<file path="src/rtl/dpram_arb_pkg.sv">
// ============================================================================
// Module : dpram_arb_pkg
// Purpose: Shared definitions for the port-B arbiter of the dual-port RAM:
//          lock FSM state encoding, master IDs and the clogb2 width helper.
// Ports  : none (package)
// Config : DPRAM_ARB_RR_EN (used by dpram_arb; no effect here)
// Rev    : 1.0 - initial release
// ============================================================================
`default_nettype none

package dpram_arb_pkg;

  typedef enum logic [0:0] {
    DPRAM_ARB_IDLE  = 1'b0,
    DPRAM_ARB_LOCK1 = 1'b1
  } arb_state_e;

  localparam logic M0 = 1'b0;  // core load/store unit
  localparam logic M1 = 1'b1;  // ISP / debug loader

  // Number of bits needed to represent value (at least 1).
  function automatic int clogb2(input int value);
    int v;
    int n;
    n = 0;
    for (v = value; v > 0; v = v >> 1) begin
      n = n + 1;
    end
    return (n == 0) ? 1 : n;
  endfunction

endpackage

`default_nettype wire

</file>
<file path="src/rtl/dpram_arb_resp.sv">
// ============================================================================
// Module : dpram_arb_resp
// Purpose: Response router. Remembers which master owned the RAM access in
//          the previous cycle and whether it was a read, then steers the
//          RAM's registered read data to that master only.
// Ports  : clk_i, rst_i          - clock, synchronous active-high reset
//          acc_i, id_i, we_i     - access taken this cycle, owner, write flag
//          doutb_i               - RAM port-B read data (1-cycle latency)
//          m0_/m1_rvalid_o       - read data valid per master
//          m0_/m1_rdata_o        - read data per master (0 when not valid)
// Config : none
// Rev    : 1.0 - initial release
// ============================================================================
`default_nettype none

module dpram_arb_resp
  import dpram_arb_pkg::*;
(
  input  logic        clk_i,
  input  logic        rst_i,
  input  logic        acc_i,
  input  logic        id_i,
  input  logic        we_i,
  input  logic [31:0] doutb_i,
  output logic        m0_rvalid_o,
  output logic        m1_rvalid_o,
  output logic [31:0] m0_rdata_o,
  output logic [31:0] m1_rdata_o
);

  logic owner_q, owner_d;
  logic rd_q, rd_d;

  assign rd_d    = acc_i & ~we_i;
  assign owner_d = acc_i ? id_i : owner_q;

  always_ff @(posedge clk_i) begin
    if (rst_i) begin
      owner_q <= M0;
      rd_q    <= 1'b0;
    end else begin
      owner_q <= owner_d;
      rd_q    <= rd_d;
    end
  end

  always_comb begin
    m0_rvalid_o = 1'b0;
    m1_rvalid_o = 1'b0;
    m0_rdata_o  = '0;
    m1_rdata_o  = '0;
    if (rd_q) begin
      if (owner_q == M1) begin
        m1_rvalid_o = 1'b1;
        m1_rdata_o  = doutb_i;
      end else begin
        m0_rvalid_o = 1'b1;
        m0_rdata_o  = doutb_i;
      end
    end
  end

endmodule

`default_nettype wire

</file>
<file path="src/rtl/dpram_arb.sv">
// ============================================================================
// Module : dpram_arb
// Purpose: Arbiter/sequencer for port B of the dual-port data/instruction
//          RAM. Shares the port between the core LSU (m0) and the loader (m1),
//          supports a loader lock for exclusive bursts and routes read data.
// Ports  : clk_i, rst_i                       - clock, sync active-high reset
//          mX_req/we/wem/addr/wdata_i         - master request channels
//          m1_lock_i                          - loader exclusive-burst request
//          mX_gnt_o                           - request accepted this cycle
//          mX_rvalid_o / mX_rdata_o           - read responses
//          enb/web/wemb/addrb/dinb_o, doutb_i - RAM port B
// Config : DPRAM_ARB_RR_EN - round-robin on contended cycles instead of
//          fixed m0-first priority.
// Rev    : 1.0 - initial release
// ============================================================================
`default_nettype none

module dpram_arb
  import dpram_arb_pkg::*;
#(
  parameter int RAM_DEPTH = 2048,
  parameter int AW        = clogb2(RAM_DEPTH - 1)
) (
  input  logic          clk_i,
  input  logic          rst_i,
  input  logic          m0_req_i,
  input  logic          m0_we_i,
  input  logic [3:0]    m0_wem_i,
  input  logic [AW-1:0] m0_addr_i,
  input  logic [31:0]   m0_wdata_i,
  input  logic          m1_req_i,
  input  logic          m1_we_i,
  input  logic [3:0]    m1_wem_i,
  input  logic [AW-1:0] m1_addr_i,
  input  logic [31:0]   m1_wdata_i,
  input  logic          m1_lock_i,
  output logic          m0_gnt_o,
  output logic          m1_gnt_o,
  output logic          m0_rvalid_o,
  output logic          m1_rvalid_o,
  output logic [31:0]   m0_rdata_o,
  output logic [31:0]   m1_rdata_o,
  output logic          enb_o,
  output logic          web_o,
  output logic [3:0]    wemb_o,
  output logic [AW-1:0] addrb_o,
  output logic [31:0]   dinb_o,
  input  logic [31:0]   doutb_i
);

  arb_state_e state_q, state_d;
  logic       gnt_id;

`ifdef DPRAM_ARB_RR_EN
  // Master favoured on the next contended cycle.
  logic rr_q, rr_d;
`endif

  // Grant: LOCK1 hands the port to m1 alone (idle cycles keep ownership).
  always_comb begin
    m0_gnt_o = 1'b0;
    m1_gnt_o = 1'b0;
    if (state_q == DPRAM_ARB_LOCK1) begin
      m1_gnt_o = m1_req_i;
    end else begin
`ifdef DPRAM_ARB_RR_EN
      if (m0_req_i && m1_req_i) begin
        m0_gnt_o = (rr_q == M0);
        m1_gnt_o = (rr_q == M1);
      end else begin
        m0_gnt_o = m0_req_i;
        m1_gnt_o = m1_req_i;
      end
`else
      m0_gnt_o = m0_req_i;
      m1_gnt_o = m1_req_i & ~m0_req_i;
`endif
    end
  end

  // Lock FSM. Leaving LOCK1 still blocks m0 for the cycle in which
  // m1_lock_i=0 is sampled, because the grant above looks at state_q.
  always_comb begin
    state_d = state_q;
    case (state_q)
      DPRAM_ARB_IDLE:  if (m1_gnt_o && m1_lock_i) state_d = DPRAM_ARB_LOCK1;
      DPRAM_ARB_LOCK1: if (!m1_lock_i)            state_d = DPRAM_ARB_IDLE;
      default:                                    state_d = DPRAM_ARB_IDLE;
    endcase
  end

  always_ff @(posedge clk_i) begin
    if (rst_i) state_q <= DPRAM_ARB_IDLE;
    else       state_q <= state_d;
  end

`ifdef DPRAM_ARB_RR_EN
  // Pointer moves only when both masters competed in IDLE; the loser of
  // this cycle is favoured next time.
  always_comb begin
    rr_d = rr_q;
    if (state_q == DPRAM_ARB_IDLE && m0_req_i && m1_req_i) begin
      rr_d = m0_gnt_o ? M1 : M0;
    end
  end

  always_ff @(posedge clk_i) begin
    if (rst_i) rr_q <= M0;
    else       rr_q <= rr_d;
  end
`endif

  // RAM port-B drive, all-zero when nobody is granted.
  always_comb begin
    enb_o   = 1'b0;
    web_o   = 1'b0;
    wemb_o  = '0;
    addrb_o = '0;
    dinb_o  = '0;
    gnt_id  = M0;
    if (m0_gnt_o) begin
      enb_o   = 1'b1;
      web_o   = m0_we_i;
      wemb_o  = m0_wem_i;
      addrb_o = m0_addr_i;
      dinb_o  = m0_wdata_i;
      gnt_id  = M0;
    end else if (m1_gnt_o) begin
      enb_o   = 1'b1;
      web_o   = m1_we_i;
      wemb_o  = m1_wem_i;
      addrb_o = m1_addr_i;
      dinb_o  = m1_wdata_i;
      gnt_id  = M1;
    end
  end

  dpram_arb_resp u_resp (
    .clk_i       (clk_i),
    .rst_i       (rst_i),
    .acc_i       (enb_o),
    .id_i        (gnt_id),
    .we_i        (web_o),
    .doutb_i     (doutb_i),
    .m0_rvalid_o (m0_rvalid_o),
    .m1_rvalid_o (m1_rvalid_o),
    .m0_rdata_o  (m0_rdata_o),
    .m1_rdata_o  (m1_rdata_o)
  );

endmodule

`default_nettype wire

</file>
<file path="config.mk">
export PLATFORM = asap7
export DESIGN_NAME = dpram_arb
export DESIGN_NICKNAME = d
export VERILOG_FILES = /design/src/rtl/dpram_arb_pkg.sv /design/src/rtl/dpram_arb_resp.sv /design/src/rtl/dpram_arb.sv
export SDC_FILE = /design/constraint.sdc
export NUM_CORES = 1
export LEC_CHECK = 0
export ABC_AREA = 0
export BUFFER_PORTS_ARGS = -buffer_cell BUFx2_ASAP7_75t_R
export CORE_MARGIN = 1
export CORE_UTILIZATION = 30
export CORNER = WC
export CTS_CLUSTER_SIZE = 40
export DETAILED_ROUTE_END_ITERATION = 8
export MAX_ROUTING_LAYER = M5
export PLACE_DENSITY = 0.8
export SYNTH_ARGS = -nofsm -noshare
export SYNTH_HDL_FRONTEND = slang
export SYNTH_SLANG_ARGS = --single-unit
</file>
<file path="constraint.sdc">
# times in ps, capacitances in fF
create_clock -name clk_i -period 330 [get_ports clk_i]
set_clock_uncertainty 20 [all_clocks]
set_input_delay 33 -clock clk_i [delete_from_list [all_inputs] [get_ports clk_i]]
set_output_delay 33 -clock clk_i [all_outputs]
set_load 1 [all_outputs]
</file>
==> reports/metrics.csv <==
stage,metric,value,unit
critical_path,cp_common_cell,BUFx6f,
critical_path,slowest_stage,DFFHQNx1,
yosys,synthTopCellsByCount,"81 x AND3x1, 49 x AO21x1, 34 x AND2x2, 18 x BUFx2, 8 x BUFx3",
outcome,status,"complete, but fails checks",
critical_path,end_kind,output port,
timing,relSlewSlack,68.7,%
grt,overflow,0,
clock_network,cts_root_buf,BUFx2,
yosys,synth.top_cell.area_share,38.5,%
routing,wire_per_inst,2.30,µm
cells_and_area,diodes,0,
die,fp-row-count,28,
power,p_per_area,2630,nW/µm²
die,start_util,31.3,%
cells_and_area,synthToLayoutAreaGrowth,143,%
yosys,syn_nets,339,
placed_design,gp_routability_congestion,0.767,
clock_network,cts_max_level,1,
die,dieArea,96.6,µm²
critical_path,cp_max_fo,7,
routing,dr.first_iter.drc_count,66,
clock_network,cts_made_buffers,3,
critical_path,ff2ff_setup_slack,17,ps
outcome,violations,negative setup slack,
yosys,mappedNetlistArea,18.4,µm²
clock_network,cts_sinks,3,
yosys,seq_area_frac_synth,4.75,%
yosys,yosys_warnings,1,
critical_path,crit_required,277,ps
grt,grt_pass1_wl,1540,µm
cells_and_area,stdcell_area,44.7,µm²
critical_path,worstSetupPathType,flop to output port,
yosys,synth-seq-cells,3,
routing,viasPerCell,6.42,
die,io_pins,250,
routing,vias,3307,
routing,drt-m2-wl,376,µm
clock_network,tritoncts,built,
yosys,async_flop_share,0,%
grt,grt_pass1_vias,3119,
routing,drt.antenna.violating_nets,0,
power,p_leak,889,nW
job,max-cap-violations,0,
routing,drt_first_pass_iters,4,
placed_design,portBuffers,249,
worst_hold_path,worstHoldStart,m1_we_i,
routing,routed_wl,1190,µm
placed_design,hpwlAfterDp,844,µm
die,die_x,9.83,µm
yosys,synth_top_area_cell,AND3x1,
timing,hold_ws,2.38,ps
critical_path,r2r-end,u_resp.rd_q$_SDFF_PP0_,
routing,dr_wl_m3,497,µm
critical_path,path_cells,NAND2x2 -> BUFx6f -> BUFx6f -> AND3x1 -> AO21x1 -> BUFx3,
timing,setup_viol,115,
power,ir_drop,0.883,mV
timing,fmax,2560,MHz
worst_hold_path,holdPathEnd,u_resp.rd_q$_SDFF_PP0_,
clock_network,clockBufferDepth,2,
critical_path,cpPeakStageDelay,93,ps
yosys,synth_ff_type,DFFHQNx1,
yosys,synth.area.top_cells,"AND3x1 39%, AO21x1 23%, AND2x2 16%",
clock_network,clk_latency,50,ps
cells_and_area,n_fill_cell,295,
timing,tightest_slew,100,ps
critical_path,r2r-start,state_q$_SDFF_PP0_,
yosys,yosysUniqueCellTypes,16,
routing,route.detailed.drc,0,
yosys,synth_cells,206,
critical_path,cp-start-kind,flop,
cells_and_area,drive_above_1_share,69.7,%
timing,rsz0062_at_grt,yes,
critical_path,worstRegToRegCells,5,
timing,hold_violations,0,
placed_design,dpl_cell_area,37.3,µm²
yosys,syn_avg_cell_area,0.0893,µm²
worst_hold_path,worstHoldPathType,input port to flop,
cells_and_area,fin_nets,593,
die,die_y,9.83,µm
die,core,58.8,µm²
grt,grt_use_total,16.1,%
timing,fin_ws,-60.4,ps
yosys,yosysMostFrequentCell,AND3x1,
timing,tns,-3661,ps
clock_network,path_clk_slew,15,ps
placed_design,place_ws,-4.98,ps
timing,period_share,118,%
power,fin_total_pwr,0.118,mW
timing,finalCriticalPeriod,390,ps
grt,grt_max_degree,51,
critical_path,cp.arrival,337,ps
routing,route.m4.wl,202,µm
timing,slew_viol_final,0,
worst_hold_path,min_path_cells,3,
==> sequential cells by signal (all words and copies together), names as in the netlist <==
register	cells
u_resp.owner_q	1
u_resp.rd_q	1
state_q	1
==> metrics by stage <==
| step | util, % | instances |
|---|---|---|
| after global placement | 63.4 | 495 |
| final | 76.0 | 515 |
| after floorplan | - | 206 |
| after global routing | 76.0 | 515 |
| after CTS | 67.1 | 510 |
| after detailed placement | 63.4 | 495 |
==> worst max path at each step <==
| stage | cells past startpoint | startpoint | end |
|---|---|---|---|
| after floorplan | 5 | state_q$_SDFF_PP0_ | u_resp.rd_q$_SDFF_PP0_ |
| after global placement | 4 | state_q$_SDFF_PP0_ | dinb_o[21] |
| after CTS | 6 | state_q$_SDFF_PP0_ | addrb_o[1] |
| after global routing | 6 | state_q$_SDFF_PP0_ | dinb_o[8] |
| final | 6 | state_q$_SDFF_PP0_ | dinb_o[8] |
| after detailed placement | 4 | state_q$_SDFF_PP0_ | addrb_o[10] |
==> power by group <==
group          switching [mW]  internal, mW  total [mW]  leakage (nW)
Combinational          0.0370        0.0563      0.0943           877
Sequential           0.000488       0.00906     0.00955          8.15
Clock                 0.00439       0.00940      0.0138          3.77
==> final cells by class <==
class | instances | area [µm²] | share of cell area [%]
inverters | 5 | 0.306 | 0.685
clock buffers | 4 | 0.292 | 0.653
flip-flops and latches | 3 | 0.875 | 1.96
well taps | 56 | 1.63 | 3.65
multi-input cells | 171 | 17.0 | 38.1
repair buffers | 276 | 24.6 | 54.9
==> cell usage in the layout (no fill, tap or decap) <==
cell type,instances
OA211x2,1
BUFx6f,46
NAND2x2,1
OAI21x1,1
INVx6,1
AND3x1,81
BUFx2,178
AOI21x1,1
OR3x1,1
INVx2,1
AND2x4,32
BUFx12f,1
AND2x2,2
AO21x1,49
DFFHQNx1,3
BUFx4f,3
INVx1,3
NOR2x2,1
BUFx3,52
OR2x2,1
==> timing repair <==
action / CTS / global route
resized for setup: 54 / 124
setup buffers: 2 / 1
hold buffers: 2 / 0
hold endpoints to repair: 2 / 0
pin swaps: 17 / 38
endpoints found under the setup margin: 115 / 114
cloned: 7 / 4
==> metal layers <==
| metal | share of wire (%) | GRT usage, % |
|---|---|---|
| M7 | 0 | - |
| M6 | 0 | - |
| M5 | 9.2 | 6.94 |
| M4 | 17 | 7.53 |
| M3 | 42 | 22.4 |
| M2 | 32 | 24.2 |
==> critical path, delay by kind of cell (launching register included) <==
kind	cells	cell delay (ps)
and+or+nand+nor	2	66
DFF	1	93
buffers and inverters	3	98
AOI/OAI and AO/OA	1	28
==> logic make-up (layout without fill, tap and decap cells) <==
kind of cell | after synthesis | after routing | synth area share (%)
compound gates | 52 | 52 | 25.2
buf+inv | 32 | 285 | 13.2
flops | 3 | 3 | 4.75
simple gates | 119 | 119 | 56.9
(Power assumes the default switching activity.)
